### src/rtl/reg_pkg.sv
// Shared definitions for field-based registers on the register-bank bus:
// default data width, field access types and the select/read/write decode.
package reg_pkg;

  localparam int REG_WIDTH_DEF = 32;

  // Field access types used by the register bank.
  typedef enum logic [1:0] {
    ACC_RO  = 2'd0,
    ACC_W1C = 2'd1,
    ACC_RC  = 2'd2
  } access_e;

  // Encoding of reg_wr_rd on the bus.
  localparam logic BUS_WRITE = 1'b1;
  localparam logic BUS_READ  = 1'b0;

  function automatic logic strobe_write(input logic sel, input logic wr_rd);
    return sel & (wr_rd == BUS_WRITE);
  endfunction

  function automatic logic strobe_read(input logic sel, input logic wr_rd);
    return sel & (wr_rd == BUS_READ);
  endfunction

endpackage

### src/rtl/reg_register_evt_status_field_w1c_evt.sv
// Single sticky event bit: rising-edge detect on evt, set has priority over
// clear. ACCESS = ACC_RC additionally clears the bit on a register read.
module field_w1c_evt
  import reg_pkg::*;
#(
  parameter access_e ACCESS = ACC_W1C
) (
  input  logic clk,
  input  logic rst_n,
  input  logic evt,
  input  logic wr_clr,
  input  logic rd_clr,
  output logic status
);

  logic evt_q;
  logic rise;
  logic clr;

  assign rise = evt & ~evt_q;
  assign clr  = wr_clr | ((ACCESS == ACC_RC) ? rd_clr : 1'b0);

  // Edge-detect history and sticky status; a coincident set wins over clear
  // so an event can never be lost.
  always_ff @(posedge clk or negedge rst_n) begin
    if (!rst_n) begin
      evt_q  <= 1'b0;
      status <= 1'b0;
    end else begin
      evt_q <= evt;
      if (rise) begin
        status <= 1'b1;
      end else if (clr) begin
        status <= 1'b0;
      end
    end
  end

endmodule

### src/rtl/reg_register_evt_status.sv
// Event/status register: per-bit sticky (W1C) events or live read-only
// levels, masked registered interrupt and one-cycle read/write strobes.
// Optional macro REG_STATUS_RC_EN: sticky bits also clear on read.
module reg_register_evt_status
  import reg_pkg::*;
#(
  parameter int                 REG_WIDTH    = REG_WIDTH_DEF,
  parameter int                 EVT_NUM      = 8,
  parameter logic [EVT_NUM-1:0] STICKY_MASK  = {EVT_NUM{1'b1}},
  parameter logic [EVT_NUM-1:0] IRQ_MASK_RST = {EVT_NUM{1'b0}}
) (
  input  logic                 clk,
  input  logic                 rst_n,
  input  logic [EVT_NUM-1:0]   evt_in,
  input  logic                 irq_en_wr,
  input  logic [EVT_NUM-1:0]   irq_en_data,
  input  logic                 reg_wr_sel,
  input  logic                 reg_wr_rd,
  input  logic [REG_WIDTH-1:0] reg_wr_data,
  output logic [REG_WIDTH-1:0] reg_rd_out,
  output logic                 status_rd,
  output logic                 status_wr,
  output logic                 irq
);

`ifdef REG_STATUS_RC_EN
  localparam access_e STICKY_ACCESS = ACC_RC;
`else
  localparam access_e STICKY_ACCESS = ACC_W1C;
`endif

  logic               reg_write;
  logic               reg_read;
  logic [EVT_NUM-1:0] sticky;
  logic [EVT_NUM-1:0] irq_mask;
  logic [EVT_NUM-1:0] rd_bits;
  logic               unused_wr_data;

  assign reg_write = strobe_write(reg_wr_sel, reg_wr_rd);
  assign reg_read  = strobe_read(reg_wr_sel, reg_wr_rd);

  // Only the sticky positions consume write data; the rest is don't-care.
  assign unused_wr_data = ^reg_wr_data;

  for (genvar i = 0; i < EVT_NUM; i++) begin : g_bit
    if (STICKY_MASK[i]) begin : g_sticky
      field_w1c_evt #(
        .ACCESS (STICKY_ACCESS)
      ) u_field (
        .clk    (clk),
        .rst_n  (rst_n),
        .evt    (evt_in[i]),
        .wr_clr (reg_write & reg_wr_data[i]),
        .rd_clr (reg_read),
        .status (sticky[i])
      );
    end else begin : g_live
      // Live level: no storage, read straight from evt_in.
      assign sticky[i] = 1'b0;
    end
  end

  assign rd_bits = (sticky & STICKY_MASK) | (evt_in & ~STICKY_MASK);

  // Read data is independent of select; upper bits read as zero.
  always_comb begin
    reg_rd_out              = '0;
    reg_rd_out[EVT_NUM-1:0] = rd_bits;
  end

  // Interrupt-enable mask register.
  always_ff @(posedge clk or negedge rst_n) begin
    if (!rst_n) begin
      irq_mask <= IRQ_MASK_RST;
    end else if (irq_en_wr) begin
      irq_mask <= irq_en_data;
    end
  end

  // Registered strobes and interrupt.
  always_ff @(posedge clk or negedge rst_n) begin
    if (!rst_n) begin
      status_rd <= 1'b0;
      status_wr <= 1'b0;
      irq       <= 1'b0;
    end else begin
      status_rd <= reg_read;
      status_wr <= reg_write;
      irq       <= |(sticky & STICKY_MASK & irq_mask);
    end
  end

endmodule

### config.mk
export PLATFORM = ihp-sg13g2
export DESIGN_NAME = reg_register_evt_status
export DESIGN_NICKNAME = d
export VERILOG_FILES = /design/src/rtl/reg_pkg.sv /design/src/rtl/reg_register_evt_status_field_w1c_evt.sv /design/src/rtl/reg_register_evt_status.sv
export SDC_FILE = /design/constraint.sdc
export NUM_CORES = 1
export LEC_CHECK = 0
export ABC_CLOCK_PERIOD_IN_PS = 1100
export BUFFER_PORTS_ARGS = -buffer_cell sg13g2_buf_1
export CAP_MARGIN = 5
export CORE_UTILIZATION = 45
export CTS_CLUSTER_SIZE = 5
export DETAILED_ROUTE_END_ITERATION = 10
export PLACE_DENSITY = 0.82
export SYNTH_ARGS = -nofsm -noshare
export SYNTH_HDL_FRONTEND = slang
export SYNTH_HIERARCHICAL = 1
export SYNTH_SLANG_ARGS = --single-unit
### constraint.sdc
create_clock -name clk -period 1.1 [get_ports clk]
set_input_delay 0.055 -clock clk [delete_from_list [all_inputs] [get_ports clk]]
set_output_delay 0.055 -clock clk [all_outputs]
set_load 0.05 [all_outputs]
### ihp-sg13g2_excerpts/config.mk
# From ihp-sg13g2/config.mk (excerpt)
# The design's config.mk overrides what is set with ?=.
export DONT_USE_CELLS += \
sg13g2_lgcp_1 \
sg13g2_sighold \
sg13g2_slgcp_1 \
sg13g2_dfrbp_2
export MIN_ROUTING_LAYER    ?= Metal2
export MAX_ROUTING_LAYER    ?= Metal5
### ihp-sg13g2_excerpts/tech.lef
# From ihp-sg13g2/lef/sg13g2_tech.lef (excerpt)
LAYER Metal1
  TYPE ROUTING ;
  DIRECTION HORIZONTAL ;
  PITCH 0.42 ;
  WIDTH 0.16 ;
END Metal1
LAYER Metal2
  TYPE ROUTING ;
  DIRECTION VERTICAL ;
  PITCH 0.48 ;
  WIDTH 0.20 ;
END Metal2
LAYER Metal3
  TYPE ROUTING ;
  DIRECTION HORIZONTAL ;
  PITCH 0.42 ;
  WIDTH 0.20 ;
END Metal3
LAYER Metal4
  TYPE ROUTING ;
  DIRECTION VERTICAL ;
  PITCH 0.48 ;
  WIDTH 0.20 ;
END Metal4
LAYER Metal5
  TYPE ROUTING ;
  DIRECTION HORIZONTAL ;
  PITCH 0.42 ;
  WIDTH 0.20 ;
END Metal5
# From ihp-sg13g2/lef/sg13g2_stdcell.lef (excerpt)
SITE CoreSite
  CLASS CORE ;
  SIZE 0.48 BY 3.78 ;
END CoreSite
### ihp-sg13g2_excerpts/setRC.tcl
# From ihp-sg13g2/setRC.tcl (excerpt)
# Resistance in kohm and capacitance in pF, per um of wire. Final timing uses extracted values instead.
set_layer_rc -layer Metal2 -resistance 2.53519E-03 -capacitance 1.69121E-04
set_layer_rc -layer Metal3 -resistance 1.54329E-03 -capacitance 1.82832E-04
set_layer_rc -layer Metal4 -resistance 6.31424E-04 -capacitance 1.66454E-04
set_layer_rc -layer Metal5 -resistance 6.84051E-04 -capacitance 8.57431E-05
set_wire_rc -signal -resistance 2.07259E-03 -capacitance 1.73072E-04
set_wire_rc -clock -resistance 2.48603E-03 -capacitance 1.44812E-04
### ihp-sg13g2_excerpts/cells.lib
/* An excerpt, not the whole library; the values are those that the flow read. It holds, for a
   selection of cell families, the type with the most instances after synthesis of the first run.
   Some cells of the worst setup path after synthesis of the first run are included. Some of that
   path's arcs have their delay table, with only the index points near the path's slews and loads.
   Where several tables fit an arc's edges, the slowest sets its delay; tables that set no delay on
   this path are left out. Other cells, attributes and tables are omitted. */
/* ihp-sg13g2/lib/sg13g2_stdcell_typ_1p20V_25C.lib */
library (sg13g2_stdcell_typ_1p20V_25C) {
  delay_model : table_lookup;
  capacitive_load_unit (1,pf);
  leakage_power_unit : "1pW";
  time_unit : "1ns";
  voltage_unit : "1V";
  nom_temperature : 25;
  nom_voltage : 1.2;
  operating_conditions (sg13g2_stdcell_typ_1p20V_25C) {
    process : 1;
    temperature : 25;
    voltage : 1.2;
  }
  lu_table_template (TIMING_DELAY_7x7ds1) {
    variable_1 : input_net_transition;
    variable_2 : total_output_net_capacitance;
  }
  cell (sg13g2_a22oi_1) {
    area : 10.8486;
    pin (Y) {
      direction : "output";
      function : "!((A1*A2)+(B1*B2))";
      max_capacitance : 0.3;
      timing () {
        related_pin : "B1";
        timing_sense : negative_unate;
        timing_type : combinational;
        when : "(A1 * !A2)";
        cell_rise (TIMING_DELAY_7x7ds1) {
          index_1 ("0.0966, 0.174, 0.3294");
          index_2 ("0.001, 0.0234, 0.039");
          values ( \
            "0.0875936, 0.225227, 0.315707", \
            "0.108453, 0.259634, 0.350844", \
            "0.1374, 0.321113, 0.41991" \
          );
        }
      }
    }
    pin (A1) {
      direction : "input";
      capacitance : 0.00310361;
    }
    pin (A2) {
      direction : "input";
      capacitance : 0.00309569;
    }
    pin (B1) {
      direction : "input";
      capacitance : 0.00303787;
    }
    pin (B2) {
      direction : "input";
      capacitance : 0.00301539;
    }
  }
  cell (sg13g2_and2_1) {
    area : 9.072;
    cell_leakage_power : 137.61;
    pin (X) {
      direction : "output";
      function : "(A*B)";
      max_capacitance : 0.3;
    }
    pin (A) {
      direction : "input";
      capacitance : 0.00254256;
    }
    pin (B) {
      direction : "input";
      capacitance : 0.00253612;
    }
  }
  cell (sg13g2_buf_1) {
    area : 7.2576;
    cell_leakage_power : 110.317;
    pin (X) {
      direction : "output";
      function : "A";
      max_capacitance : 0.3;
    }
    pin (A) {
      direction : "input";
      capacitance : 0.00226339;
    }
  }
  cell (sg13g2_dfrbpq_1) {
    area : 48.9888;
    cell_leakage_power : 510.516;
    pin (Q) {
      direction : "output";
      function : "IQ";
      max_capacitance : 0.3;
      timing () {
        related_pin : "CLK";
        timing_sense : non_unate;
        timing_type : rising_edge;
        cell_fall (TIMING_DELAY_7x7ds1) {
          index_1 ("0.0186, 0.0966, 0.174");
          index_2 ("0.039, 0.0648, 0.108");
          values ( \
            "0.243731, 0.300859, 0.396453", \
            "0.281603, 0.338701, 0.434144", \
            "0.306819, 0.363899, 0.459339" \
          );
        }
      }
    }
    pin (CLK) {
      direction : "input";
      capacitance : 0.00276968;
    }
    pin (D) {
      direction : "input";
      capacitance : 0.00141962;
    }
    pin (RESET_B) {
      direction : "input";
      capacitance : 0.00508666;
    }
    ff (IQ,IQN) {
      clear : "RESET_B'";
      clocked_on : "CLK";
      next_state : "D";
    }
  }
  cell (sg13g2_mux2_1) {
    area : 18.144;
    cell_leakage_power : 246.339;
    pin (X) {
      direction : "output";
      function : "(!S*A0)+(S*A1)";
      max_capacitance : 0.3;
    }
    pin (A0) {
      direction : "input";
      capacitance : 0.00278055;
    }
    pin (A1) {
      direction : "input";
      capacitance : 0.00288461;
    }
    pin (S) {
      direction : "input";
      capacitance : 0.00505031;
    }
  }
  cell (sg13g2_nand4_1) {
    area : 10.8864;
    pin (Y) {
      direction : "output";
      function : "!(A*B*C*D)";
      max_capacitance : 0.3;
      timing () {
        related_pin : "D";
        timing_sense : negative_unate;
        timing_type : combinational;
        cell_fall (TIMING_DELAY_7x7ds1) {
          index_1 ("0.0186, 0.0966");
          index_2 ("0.001, 0.0234");
          values ( \
            "0.0829563, 0.26089", \
            "0.108794, 0.289985" \
          );
        }
      }
    }
    pin (A) {
      direction : "input";
      capacitance : 0.00287103;
    }
    pin (B) {
      direction : "input";
      capacitance : 0.00301034;
    }
    pin (C) {
      direction : "input";
      capacitance : 0.00302907;
    }
    pin (D) {
      direction : "input";
      capacitance : 0.00299934;
    }
  }
}
After elaboration in Yosys (flattened, before gate mapping):

Index checks and enable logic that the tools add are counted.

* mux-type cells: 16
* bitwise gates (word level): 28
* reductions and logical operators: 9

Operators with widths (number)
* $and A1 B1 Y1: 18
* $mux W1: 16
* $reduce_bool A2 Y1: 8
* $not A1 Y1: 9
* $and A8 B8 Y8: 1
* $reduce_or A8 Y1: 1

* bits in registers: 27
* output and inout port bits: 35

Depth between registers and ports, before layout:

Gate-level depths: netlist of the first run.

* word-level depth: 4
* gate-level depth with buffers: 5
* depth with buffers taken out: 4

Modules after synthesis:

Netlist of the first run, hierarchy kept.

Modules (own cells, without submodules)
* reg_register_evt_status: instances 1, cells each 61, area each 1059.5 µm²
* field_w1c_evt: instances 8, cells each 5, area each 123.4 µm²

Worst setup path after synthesis of the first run:

OpenSTA, ideal clock, no wires.

* path kind: flip-flop to flip-flop
* start: register g_bit[2].g_sticky.u_field.status
* end: register irq
* setup time: 0.134 ns
* arrival: 0.505 ns
* required time: 0.966 ns
* slack: 0.460 ns
* stages on the path, launching flop included: 3
* path buffers: 0
* period minus slack after synthesis: 0.640 ns
* cells stage by stage: dfrbpq_1 a22oi_1 nand4_1

* longest elaborated chain between the ends: 2

Ends and longest elaborated chain
* start, declared: RTL line reg_register_evt_status_field_w1c_evt.sv:13 `output logic status`
* start signal, assigned: RTL line reg_register_evt_status_field_w1c_evt.sv:28 `status <= 1'b0;`
* start signal, assigned: RTL line reg_register_evt_status_field_w1c_evt.sv:32 `status <= 1'b1;`
* start signal, assigned: RTL line reg_register_evt_status_field_w1c_evt.sv:34 `status <= 1'b0;`
* $and A8 B8 Y8: RTL line reg_register_evt_status.sv:89 `irq <= |(sticky & STICKY_MASK & irq_mask);`
* $reduce_or A8 Y1: RTL line reg_register_evt_status.sv:89
* end signal, assigned: RTL line reg_register_evt_status.sv:89
* end, declared: RTL line reg_register_evt_status.sv:23 `output logic irq`

No other way between the ends.
A chain may end at the register's enable or synchronous reset.

Worst setup path after layout of the first run:

* start: input port reg_wr_sel
* end: register g_bit[2].g_sticky.u_field.status

* longest elaborated chain between the ends: 3

Ends and longest elaborated chain
* start, declared: RTL line reg_register_evt_status.sv:17 `input logic reg_wr_sel,`
* $and A1 B1 Y1: RTL line reg_pkg.sv:19 `return sel & (wr_rd == BUS_WRITE);`
* $and A1 B1 Y1: RTL line reg_register_evt_status.sv:53 `.wr_clr (reg_write & reg_wr_data[i]),`
* $reduce_bool A2 Y1 (no line)

No other way between the ends.

The excerpt's cells in the synthesized netlist of the first run:

Instances and area
* dfrbpq_1: number 27, area 1322.7 µm²
* buf_1: number 24, area 174.2 µm²
* mux2_1: number 8, area 145.2 µm²
* and2_1: number 8, area 72.6 µm²
* a22oi_1: number 4, area 43.4 µm²
* nand4_1: number 1, area 10.9 µm²
* other types (7): number 29, area 277.6 µm²
* total: number 101, area 2046.5 µm²

Worst setup path after synthesis of the first run, arc by arc:

OpenSTA, ideal clock, no wires.

* path kind: flip-flop to flip-flop
* launch clock arrival: 0.0000 ns

Arcs
* dfrbpq_1: arc CLK to Q, edge in and out rise to fall, slew at the input 0.0000 ns, output load 0.0558 pF, arc delay 0.2719 ns
* a22oi_1: arc B1 to Y, edge in and out fall to rise, slew at the input 0.1752 ns, output load 0.0031 pF, arc delay 0.1230 ns
* nand4_1: arc D to Y, edge in and out rise to fall, slew at the input 0.0911 ns, output load 0.0014 pF, arc delay 0.1104 ns

* arrival: 0.5054 ns
* required time: 0.9657 ns
* slack: 0.4604 ns

==> results of run 1 <==
## sequential cells by signal, summed over array words and instances, names as in the netlist
name                           cells
g_bit.g_sticky.u_field/evt_q       8
g_bit.g_sticky.u_field/status      8
irq_mask                           8
irq                                1
status_rd                          1
status_wr                          1
## cells by family (layout without fill, tap and decap cells)
kind of cell | after synthesis | after routing | synth area share
buffers and inverters | 34 | 67 | 0.137
DFF | 27 | 27 | 0.646
and+or+nand+nor | 19 | 19 | 0.0860
AOI/OAI and AO/OA | 12 | 12 | 0.0567
muxes | 8 | 8 | 0.0709
other | 1 | 24 | 0.00355
## cell usage after synthesis
cell type and n:
sg13g2_a22oi_1 4, sg13g2_and2_1 8, sg13g2_and2_2 1, sg13g2_buf_1 24
sg13g2_buf_8 2, sg13g2_dfrbpq_1 27, sg13g2_inv_2 8, sg13g2_mux2_1 8
sg13g2_nand2b_1 8, sg13g2_nand4_1 1, sg13g2_nor2b_1 1, sg13g2_o21ai_1 8
sg13g2_tielo 1
## cell type report
class,instances,share of cell area
Timing Repair Buffer,53,0.189
Clock inverter,1,0.00216
Inverter,8,0.0231
Tie cell,24,0.0692
Sequential cell,27,0.525
Multi-Input combinational cell,39,0.174
Clock buffer,5,0.0180
## power breakdown
group	switching (mW)	internal [mW]
clock	0.190	0.0943
sequential	0.0290	1.37
combinational	0.209	0.0882
## worst max-delay path by stage
stage / startpoint / endpoint / cells past startpoint
finish: reg_wr_sel / g_bit[2].g_sticky.u_field/status / 7
global route: reg_wr_sel / g_bit[2].g_sticky.u_field/status / 7
CTS: reg_wr_rd / g_bit[2].g_sticky.u_field/status / 7
detailed placement: reg_wr_rd / g_bit[2].g_sticky.u_field/status / 6
global placement: reg_wr_rd / g_bit[0].g_sticky.u_field/status / 6
floorplan: g_bit[2].g_sticky.u_field/status / irq / 2
## routing by layer
metal,vias up,part of all wire
Metal5,-,0
Metal4,0,0.021
Metal3,9,0.38
Metal2,320,0.60
Metal1,410,-
## timing repair
action,in CTS,in global routing
setup buffers,0,0
setup endpoints to repair,0,0
gates resized for setup,0,0
hold buffers,9,1
endpoints found under the hold margin,9,1
==> results, run 1 <==
- The run finished with clean final reports.
- The share of cells above drive strength 1 is 0.0892.
- The number of buffers and inverters on the critical path is 3.
- The critical path class is input pin to register.
- For this run, the number of Yosys warnings is 11.
- The total area inside the core boundary comes to 4290 um2.
- Measured on the finished design, the core utilization comes to 0.587.
- CTS built an H-tree with a depth of 2.
- The wire length of the first global-routing pass is 6280 um.
- Setup repair after global routing left no endpoint under its margin.
- The DRC marker count from the first detailed-route iteration is 45.
- Based on the critical path, the design can be clocked at up to 1140 MHz.
- The layout filler cell count is 221.
- The library cell used most frequently in the layout, excluding fill and tap cells, is sg13g2_buf_1.
- TritonCTS built the clock tree.
- The die boundary height is around 100 um.
- The number of buffer cells added on primary ports is 39.
- The clock network latency to the later pin of the worst-skew pair is 200 ps.
- The floorplan step defined a die boundary enclosing 10500 um2.
- The Metal4 routed wirelength is 83 um.
- The half-perimeter wire length after placement is 3280 um.
- In the global route stage, Metal4 resource usage came out at 0.
- Summing internal, switching and leakage power gives 1.98 mW.
- Measured in cells, the most critical reg-to-reg path has a length of 2.
- The nature of the critical path endpoint is a register.
- The combined flip-flop and latch cell area is 1320 um2.
- Synthesis instantiated 13 different standard cells from the library.
- Timing analysis after detailed placement gives a worst setup slack of ~360 ps.
- The number of antenna cells inserted is 0.
- The worst path meets setup with approximately 220 ps of slack.
- The routability-driven placement congestion ratio is roughly 0.52.
- The clock-pin slew on the worst setup and hold paths is 70 ps.
- The buffer levels on the longest clock path is 2.
- The setup TNS is 0 ps.
- Entering global routing, the biggest net connects 9 pins.
- The total placed cells including tap cells is 141.
- The highest fanout seen on the critical path is 6.
- On the final layout, the worst hold slack is roughly 35 ps.
- The largest stage delay on the critical path is 350 ps.
- In this run the most critical hold path is launched from irq_en_data[5].
- The library cells used most frequently in the layout, excluding fill and tap cells, are sg13g2_buf_1, sg13g2_dfrbpq_1, sg13g2_tielo, sg13g2_dlygate4sd3_1.
- Summed over all nets, wire length on Metal3 after detailed routing comes to 1530 um.
- After synthesis the cells add up to just over 2000 um2.
- The detailed-router iteration count before antenna repair is 4.
- The overall via count from detail_route is roughly 740.
- The count of final max-slew check failures was 0.
- The CTS buffer count is 5.
- The endpoint required time on the critical path is between 1000 and 1500 ps.
- The wire length reported by the detailed router is roughly 4000 um.
- The Metal2 track demand over resource in global routing is 0.165.
- The final routed DRC violation total is 0.
- The area used by multi-input combinational logic is 437 um2.
- The clock sink total is 27.
- From synthesis to final layout, the design area changed by 23.0%.
- The starting utilization of the core area is 0.477.
- The endpoint identified for the worst register-to-register timing path is irq.
- At the pin with the least slew margin, the transition time is 229 ps.
- The die width is ~100 um.
- The post-layout instance area is 2520 um2.
- The cell family with the largest share of critical-path delay is buffers and inverters.
- The number of synthesized register bits is 27.
- Power spread over the standard cell area amounts to between 700 and 800 nW/um2.
- The most used routing layer is Metal2.
- The number of hold-slack violations in the final timing report is 0.
- The Metal3 usage in global routing is 0.0771.
- The number of nets in the finished design is 211.
- The CTS root buffer is sg13g2_buf_2.
- The dominant cell type by count on the critical path is sg13g2_buf_1.
- The number of routed nets with antenna violations is 0.
- The wire length the detailed router placed on Metal2 is 2400 um.
- The endpoint of the worst hold-timing path is irq_mask[5].
- STA classifies the critical path startpoint as an input pin.
- The tap cell instance count is 0.
- The via count of the first global-routing pass was 864.
- The cell taking the most area after synthesis is sg13g2_dfrbpq_1.
- The non-filler instance count after layout is between 150 and 200.
- For this design, the slowest cell found on the critical path is sg13g2_dlygate4sd3_1.
- The area share of the largest cell type after synthesis is 0.646.
- The instance count of the mapped netlist is 101.
- After detailed placement, the total cell area comes to 2300 um2.
- The minimum clock period is 881 ps.
- Setup violations remaining at the end of the flow were counted as 0.
- The critical path goes through dlygate4sd3_1, buf_1, and2_2, buf_1, and2_1, nand2b_1, o21ai_1.
- The number of antenna violations at the first check in global routing is 0.
- The min-delay analysis places its worst path in the category input pin to register.
- The worst-case headroom to the max-slew limit is 0.909.
- The period utilization is 0.801.
- The post-synthesis average cell area is 20.3 um2.
- Across the run, the number of max-cap violations was 0.
- The highest ir drop seen on vdd is 5360 uV.
- For this design the top-level I/O count stands at slightly below 90.
- The combined global-route utilization of all metal layers is 0.0575.
- The startpoint identified for the worst register-to-register timing path is g_bit[2].g_sticky.u_field/status.
- Summed over all cells, the static leakage comes to 127 nW.
- The average vias per placed instance is between 4 and 5.
- The register-to-register setup slack is 550 ps.
- After floorplanning, the core was divided into 17 placement rows.
- The critical path data arrival time is 970 ps.
- Across the routed clock network, the largest skew measured is around 6.2 ps.
- Along the worst hold path, the cell count comes to 2.
- The routed wirelength normalized by instance count is 25.5 um.
- In the post-synthesis netlist, the biggest area contributors are sg13g2_dfrbpq_1, sg13g2_buf_1, sg13g2_mux2_1.
- The max-fanout violation count is 0.
- The sequential element share of the synthesized area is 0.646.
- The overall overflow remaining after global route is 0.
(Power assumes the default switching activity.)
==> run 2, diff against run 1 <==
--- a/config.mk
+++ b/config.mk
@@ -5,13 +5,13 @@
 export SDC_FILE = /design/constraint.sdc
 export NUM_CORES = 1
 export LEC_CHECK = 0
-export ABC_CLOCK_PERIOD_IN_PS = 1100
+export ABC_CLOCK_PERIOD_IN_PS = 900
 export BUFFER_PORTS_ARGS = -buffer_cell sg13g2_buf_1
 export CAP_MARGIN = 5
-export CORE_UTILIZATION = 45
+export CORE_UTILIZATION = 42
 export CTS_CLUSTER_SIZE = 5
 export DETAILED_ROUTE_END_ITERATION = 10
-export PLACE_DENSITY = 0.82
+export PLACE_DENSITY = 0.77
 export SYNTH_ARGS = -nofsm -noshare
 export SYNTH_HDL_FRONTEND = slang
 export SYNTH_HIERARCHICAL = 1
==> constraint.sdc (replaced) <==
create_clock -name clk -period 0.9 [get_ports clk]
set_input_delay 0.045 -clock clk [delete_from_list [all_inputs] [get_ports clk]]
set_output_delay 0.045 -clock clk [all_outputs]
set_load 0.05 [all_outputs]
==> run 2 against run 1 <==
  * Final area rose by 2.6%
  * Worst setup slack got worse by 170 ps
  * Sequential share of layout area fell by 1.3 points
  * Clock power rose by 23%
  * Worst hold slack got worse by 11 ps
  * Via count rose by 3.4%
  * Cell count rose by 3.2%
  * Clock skew rose by 4.5 ps
  * Sequential cell count did not move
  * Critical path depth did not move
  * Register-to-register slack got worse by 210 ps
==> results, run 2 (synthesis gave the netlist of run 1 again) <==
- The worst hold-check path type is input pin to register (unchanged).
- The worst clock skew is 10.7 ps (was 6.22 ps).
- The relative contribution of combinational cells to total power came to 0.155 (was 0.150).
- The Metal4 usage is 0 (unchanged).
- The average vias per placed instance is 4.72 (was 4.71).
- The number of rows in the core area is 18 (was 17).
- The cell depth of the worst min-delay path is 2 (unchanged).
- The layout filler cell count was 260 (was 221).
- Top Registers: g_bit.g_sticky.u_field/evt_q (8), g_bit.g_sticky.u_field/status (8), irq_mask (8) (unchanged).
- The final count of negative-setup-slack endpoints was 0 (unchanged).
- The setup TNS came to 0 ps (unchanged).
- The die width is 105 um (was 102 um).
- The most used routing layer is Metal2 (unchanged).
- The total Metal3 wirelength after detailed routing is 1770 um (was 1530 um).
- The combined flip-flop and latch cell area was 1320 um2 (unchanged).
- The worst slack on hold paths came to 24.0 ps (was 34.9 ps).
- The area used by multi-input combinational logic came to 437 um2 (unchanged).
- The buffer levels on the longest clock path came to 2 (unchanged).
- The count of final max-slew check failures is 0 (unchanged).
- The tap cell instance count is 0 (unchanged).
- Based on the critical path, the design can be clocked at up to 1180 MHz.
- The H-tree level count is 2 (unchanged).
- The CTS root buffer is sg13g2_buf_2 (unchanged).
- The cell depth of the worst flop-to-flop path is 2 (unchanged).
- The leading cell type in the layout, fill and taps excluded was sg13g2_buf_1 (unchanged).
- The routed wirelength normalized by instance count is 25.7 um (was 25.5 um).
- The switching fraction of total power came to 0.219 (was 0.216).
- The endpoint required time on the critical path is 970 ps (was 1190 ps).
- The critical path launch point type is an input pin (unchanged).
- The worst-case headroom to the max-slew limit came to 0.907 (was 0.909).
- The number of top-level pins was 88 (unchanged).
- The slew at the pin closest to its max-slew limit is 232 ps (was 229 ps).
- The number of antenna violations at the first check in global routing is 0 (unchanged).
- The highest fanout seen on the critical path is 8 (was 6).
- The combined global-route utilization of all metal layers was 0.0542 (was 0.0575).
- The DRC marker count from the first detailed-route iteration is 27 (was 45).
- The core region area came to 4700 um2 (was 4290 um2).
- The static power due to leakage came to 147 nW (was 127 nW).
- The area growth from synthesis to final layout came to 26.2% (was 23.0%).
- The register-to-register setup slack is 340 ps (was 550 ps).
- The detailed-router iteration count before antenna repair came to 3 (was 4).
- The CTS buffer count was 5 (unchanged).
- The max capacitance violation total is 0 (unchanged).
- The wire length of the first global-routing pass is 6240 um (was 6280 um).
- The CTS tree was done (unchanged).
- The max-fanout violation count is 0 (unchanged).
- The end of the worst register-to-register path is irq (unchanged).
- The die boundary height was 105 um (was 102 um).
- The number of buffer cells added on primary ports is 39 (unchanged).
- The highest ir drop seen on vdd is 4490 uV (was 5360 uV).
- Top library cells by usage in the layout, fill and taps aside: sg13g2_buf_1, sg13g2_dfrbpq_1, sg13g2_tielo, sg13g2_dlygate4sd3_1 (unchanged).
- The number of antenna cells inserted is 0 (unchanged).
- The share of cells above drive strength 1 was 0.105 (was 0.0892).
- The overall overflow remaining after global route is 0 (unchanged).
- The buffers inserted during post-CTS setup optimization is 0 (unchanged).
- The fraction of the core area covered by cells at the end of the flow was 0.549 (was 0.587).
- The Metal2 track demand over resource in global routing is 0.148 (was 0.165).
- The number of nets in the finished design came to 216 (was 211).
- The routability-driven placement congestion ratio is 0.584 (was 0.524).
- The overall via count from detail_route came to 764 (was 739).
- The nature of the critical path endpoint is a register (unchanged).
- Unrepaired setup endpoints after global routing: false (unchanged).
- The internal cell power was 1.90 mW (was 1.55 mW).
- The startpoint of the most critical hold path is irq_en_data[2] (was irq_en_data[5]).
- The endpoint of the worst hold-timing path is irq_mask[2] (was irq_mask[5]).
- The placed standard-cell area came to 2340 um2 (was 2300 um2).
- The number of hold-slack violations in the final timing report is 0 (unchanged).
- The launch instance of the worst register-to-register path is g_bit[0].g_sticky.u_field/status (was g_bit[2].g_sticky.u_field/status).
- The wire length the detailed router placed on Metal2 came to 2350 um (was 2400 um).
- The net switching power came to 0.532 mW (was 0.428 mW).
- The clock-pin slew on the worst setup and hold paths is 80 ps (was 70 ps).
- The ratio of total power to cell area is 942 nW/um2 (was 785 nW/um2).
- The half-perimeter wire length after placement was 3260 um (was 3280 um).
- The part of the power in registers was 0.701 (was 0.706).
- The area enclosed by the die boundary is 11000 um2 (was 10500 um2).
- The starting utilization of the core area is 0.435 (was 0.477).
- Result of the run: finished clean (unchanged).
- The wire length reported by the detailed router is 4160 um (was 4010 um).
- The clock network latency to the later pin of the worst-skew pair is 200 ps (about the same).
- The period utilization is 0.945.
- The number of routed nets with antenna violations is 0 (unchanged).
- The portion of total power attributed to the clock network came to 0.144 (about the same).
- The Metal4 routed wirelength is 45 um (was 83 um).
- The final routed DRC violation total came to 0 (unchanged).
- The critical path class is input pin to register (unchanged).
- The post-layout instance area is 2580 um2 (was 2520 um2).
- The via count of the first global-routing pass came to 869 (was 864).
- The minimum clock period is between 800 and 900 ps.
- The maximum number of pins on one net before global-route repair is 9 (unchanged).
- The total power was 2.43 mW (was 1.98 mW).
- The critical path data arrival time is 930 ps (was 970 ps).
- The clock sink total is 27 (unchanged).
- The Metal3 usage in global routing was 0.0778 (was 0.0771).
run 2: cell types whose count changed in the layout (fill, tap and decap cells not counted), sizes merged:
| cell | previous run | this run |
|---|---|---|
| buf | 48 | 51 |
| dlygate4sd3 | 10 | 12 |
run 2: per-layer routing:
layer	up-vias	part of all wire
Metal5	-	0
Metal4	0	0.011
Metal3	12	0.42
Metal2	333	0.56
Metal1	419	-
run 2: layout make-up:
class	count	share of cell area
repair buffers	58	0.209
flip-flops and latches	27	0.512
multi-input cells	39	0.169
tie cells	24	0.0674
clock inverters	1	0.00211
inverters	8	0.0225
clock buffers	5	0.0176
run 2: through the flow:
stage          worst slack (ps)  instances
6_report                   49.4        162
5_1_grt                    36.3        162
4_1_cts                    63.2        160
3_5_place_dp                213        144
3_3_place_gp                246        144
2_1_floorplan               260        124
run 2: what timing repair did:
action	4_1_cts	5_1_grt
endpoints found under the hold margin	9	2
gates resized for setup	0	0
hold buffers	10	2
run 2: worst max path at each step:
stage                                           startpoint                               end  slack (ps)
after floorplan           g_bit[2].g_sticky.u_field/status                               irq         260
after global placement                           reg_wr_rd  g_bit[5].g_sticky.u_field/status         250
after detailed placement                         reg_wr_rd  g_bit[4].g_sticky.u_field/status         210
after CTS                                        reg_wr_rd  g_bit[6].g_sticky.u_field/status          60
after global routing                             reg_wr_rd  g_bit[3].g_sticky.u_field/status          40
final                                            reg_wr_rd  g_bit[6].g_sticky.u_field/status          50
run 2: worst max-delay path: stages:
cell                  delay [ps]
sg13g2_dlygate4sd3_1         360
sg13g2_buf_1                  80
sg13g2_and2_2                 90
sg13g2_buf_2                 110
sg13g2_and2_1                 90
sg13g2_nand2b_1               90
sg13g2_o21ai_1                50
run 2: power by group through the flow:
stage	registers [mW]	clock network [mW]	logic (mW)
finish	1.71	0.350	0.377
global route	1.71	0.406	0.403
CTS	1.71	0.354	0.369
detailed placement	1.74	0	0.340
global placement	1.73	0	0.333
floorplan	1.80	0	0.197
==> run 3, diff against run 2 <==
--- a/config.mk
+++ b/config.mk
@@ -6,12 +6,12 @@
 export NUM_CORES = 1
 export LEC_CHECK = 0
 export ABC_CLOCK_PERIOD_IN_PS = 900
-export BUFFER_PORTS_ARGS = -buffer_cell sg13g2_buf_1
 export CAP_MARGIN = 5
-export CORE_UTILIZATION = 42
+export CORE_UTILIZATION = 45
 export CTS_CLUSTER_SIZE = 5
 export DETAILED_ROUTE_END_ITERATION = 10
-export PLACE_DENSITY = 0.77
+export DONT_BUFFER_PORTS = 1
+export PLACE_DENSITY = 0.59
 export SYNTH_ARGS = -nofsm -noshare
 export SYNTH_HDL_FRONTEND = slang
 export SYNTH_HIERARCHICAL = 1
==> run 3 against run 2 <==
  * The run now ends with negative hold slack unresolved
  * Cell count fell by 14%
  * Register-to-register slack got worse by 240 ps
  * Global-route usage hardly changed
  * Utilization is 4.5 points higher
==> results, run 3 (synthesis gave the netlist of run 1 again) <==
- The final count of negative-setup-slack endpoints is 0 (unchanged).
- The launch instance of the worst register-to-register path is irq_mask[2] (was g_bit[0].g_sticky.u_field/status).
- The number of antenna violations at the first check in global routing is 0 (unchanged).
- The cell that appears most often on the critical path is sg13g2_dlygate4sd3_1.
- The highest fanout seen on the critical path is 1 (was 8).
- The CTS buffer count is 5 (unchanged).
- The CTS tree was done (unchanged).
- The share of cells above drive strength 1 is 0.100 (was 0.105).
- The routability-driven placement congestion ratio is 0.525 (was 0.584).
- Unrepaired setup endpoints after global routing: false (unchanged).
- The largest stage delay on the critical path was 380 ps (was 360 ps).
- The tap cell instance count is 0 (unchanged).
- Top library cells by usage in the layout, fill and taps aside: sg13g2_dfrbpq_1, sg13g2_dlygate4sd3_1, sg13g2_tielo, sg13g2_buf_1 (was sg13g2_buf_1, sg13g2_dfrbpq_1, sg13g2_tielo, sg13g2_dlygate4sd3_1).
- The area enclosed by the die boundary is 10500 um2 (was 11000 um2).
- The wire length reported by the detailed router is 3820 um (was 4160 um).
- The detailed-router iteration count before antenna repair was 4 (was 3).
- The number of buffer cells added on primary ports came to 0 (was 39).
- The number of gates given a new drive strength after cts came to 0 (unchanged).
- The via count of the first global-routing pass is 816 (was 869).
- The worst setup path startpoint is irq_en_data[6] (was reg_wr_rd).
- The overall via count from detail_route came to 686 (was 764).
- The number of routed nets with antenna violations is 0 (unchanged).
- The worst slack on hold paths was -68.2 ps (was 24.0 ps).
- The worst hold-check path type is input pin to async pin (was input pin to register).
- The static power due to leakage is 127 nW (was 147 nW).
- The cell family with the largest share of critical-path delay is buffers and inverters (unchanged).
- The number of rows in the core area is 17 (was 18).
- The count of final max-slew check failures is 0 (unchanged).
- The worst clock skew is 6.72 ps (was 10.7 ps).
- The hold-fix buffer count after cts is 27 (was 10).
- The total Metal3 wirelength after detailed routing is 1620 um (was 1770 um).
- The period utilization came to 0.906 (was 0.945).
- Top Registers: g_bit.g_sticky.u_field/evt_q (8), g_bit.g_sticky.u_field/status (8), irq_mask (8) (unchanged).
- The critical path data arrival time came to 900 ps (was 930 ps).
- The buffer levels on the longest clock path is 2 (unchanged).
- The wire length of the first global-routing pass is 5970 um (was 6240 um).
- The highest clock rate is 1230 MHz (was 1180 MHz).
- The clock sink total is 27 (unchanged).
- The core region area was 4290 um2 (was 4700 um2).
- The average vias per placed instance was 4.90 (was 4.72).
- The ratio of total power to cell area is 952 nW/um2 (was 942 nW/um2).
- The total number of cells along the worst setup path was 3 (was 7).
- The final routed DRC violation total was 0 (unchanged).
- The overall overflow remaining after global route came to 0 (unchanged).
- The capturing element of the worst setup path is irq_mask[6] (was g_bit[6].g_sticky.u_field/status).
- The half-perimeter wire length after placement was 2810 um (was 3260 um).
- The clock network latency to the later pin of the worst-skew pair is 200 ps (about the same).
- The area growth from synthesis to final layout is 24.6% (was 26.2%).
- The CTS root buffer is sg13g2_buf_2 (unchanged).
- The number of top-level pins is 88 (unchanged).
- The final reports fail on negative hold slack.
- The maximum number of pins on one net before global-route repair came to 28 (was 9).
- The DRC marker count from the first detailed-route iteration is 25 (was 27).
- The setup TNS is 0 ps (unchanged).
- The layout filler cell count is 219 (was 260).
- The wire length the detailed router placed on Metal2 is 2160 um (was 2350 um).
- The total power is 2.43 mW (about the same).
- The starting utilization of the core area is 0.477 (was 0.435).
- The endpoint required time on the critical path came to 990 ps (was 970 ps).
- Result of the run: finished with violations (was finished clean).
- The Metal4 routed wirelength is 45 um (unchanged).
- The combined global-route utilization of all metal layers is 0.0540 (was 0.0542).
- The critical path launch point type is an input pin (unchanged).
- The H-tree level count was 2 (unchanged).
- The register-to-register setup slack came to 100 ps (was 340 ps).
- The slew at the pin closest to its max-slew limit is 222 ps (was 232 ps).
- The number of hold-slack violations in the final timing report is 27 (was 0).
- The combined buffer and inverter count along the critical path came to 2 (was 3).
- The critical path class is input pin to register (unchanged).
- The minimum clock period is 815 ps (was 851 ps).
- The die boundary height was 102 um (was 105 um).
- Ordered list of cells on the worst path: dlygate4sd3_1, mux2_1, dlygate4sd3_1 (was dlygate4sd3_1, buf_1, and2_2, buf_2, and2_1, nand2b_1, o21ai_1).
- The max-fanout violation count is 0 (unchanged).
- The worst-path cell with the longest stage delay is sg13g2_dlygate4sd3_1 (unchanged).
- The max capacitance violation total came to 0 (unchanged).
- The nature of the critical path endpoint is a register (unchanged).
- The die width came to 102 um (was 105 um).
- The cell depth of the worst flop-to-flop path was 2 (unchanged).
- The end of the worst register-to-register path is irq_mask[2] (was irq).
- The number of antenna cells inserted was 0 (unchanged).
- The number of nets in the finished design came to 194 (was 216).
- The worst-case headroom to the max-slew limit is 0.911 (was 0.907).
- The highest ir drop seen on vdd was 5680 uV (was 4490 uV).
- The clock-pin slew on the worst setup and hold paths is 80 ps (about the same).
- The routed wirelength normalized by instance count is 27.3 um (was 25.7 um).
- The buffers inserted during post-CTS setup optimization came to 0 (unchanged).
[run 3: cell count changes in the layout (fill, tap and decap cells not counted)]
cell and change:
sg13g2_buf_4 -1, sg13g2_buf_1 -34, sg13g2_dlygate4sd3_1 +15, sg13g2_buf_2 -2
[run 3: how the worst min path moves through the flow]
stage	start	endpoint	slack [ps]	cells past startpoint
floorplan	evt_in[0]	g_bit[0].g_sticky.u_field/evt_q	80	0
global placement	evt_in[0]	g_bit[0].g_sticky.u_field/evt_q	80	0
detailed placement	evt_in[3]	g_bit[3].g_sticky.u_field/evt_q	80	0
CTS	rst_n	g_bit[0].g_sticky.u_field/evt_q	-70	0
global route	rst_n	g_bit[0].g_sticky.u_field/evt_q	-100	0
finish	rst_n	g_bit[0].g_sticky.u_field/evt_q	-70	0
[run 3: stage by stage]
step	instance area (um2)	hold slack, ps	utilization	setup slack, ps	instances
after floorplan	2210	77.2	-	260	124
after global placement	2060	77.7	0.480	256	107
after detailed placement	2060	77.7	0.480	238	107
after CTS	2550	-67.3	0.595	81.1	140
after global routing	2550	-98.4	0.595	52.2	140
final	2550	-68.2	0.595	85.0	140
[run 3: area by class of cell]
type                            count  area, um2  share of cell area
Timing Repair Buffer               36        506               0.199
Inverter                            8       58.1              0.0228
Multi-Input combinational cell     39        437               0.172
Clock buffer                        5       45.4              0.0178
Tie cell                           24        174              0.0683
Sequential cell                    27       1320               0.519
Clock inverter                      1       5.44             0.00214
[run 3: where the power goes]
part	switching (mW)	internal, mW
Clock	0.232	0.115
Combinational	0.221	0.144
Sequential	0.0453	1.67
[run 3: worst register-to-register path, delay by kind of cell (launching register included)]
kind / cells / stage delay, ps
buffers and inverters: 1 / 380
flip-flops: 1 / 200
multiplexers: 1 / 120
[run 3: routing by layer]
layer   up-vias  track usage  share of wire
Metal4        0            0          0.012
Metal2      299        0.142           0.56
Metal3       12       0.0822           0.42
Metal5        -            0              0
Metal1      375            -              -
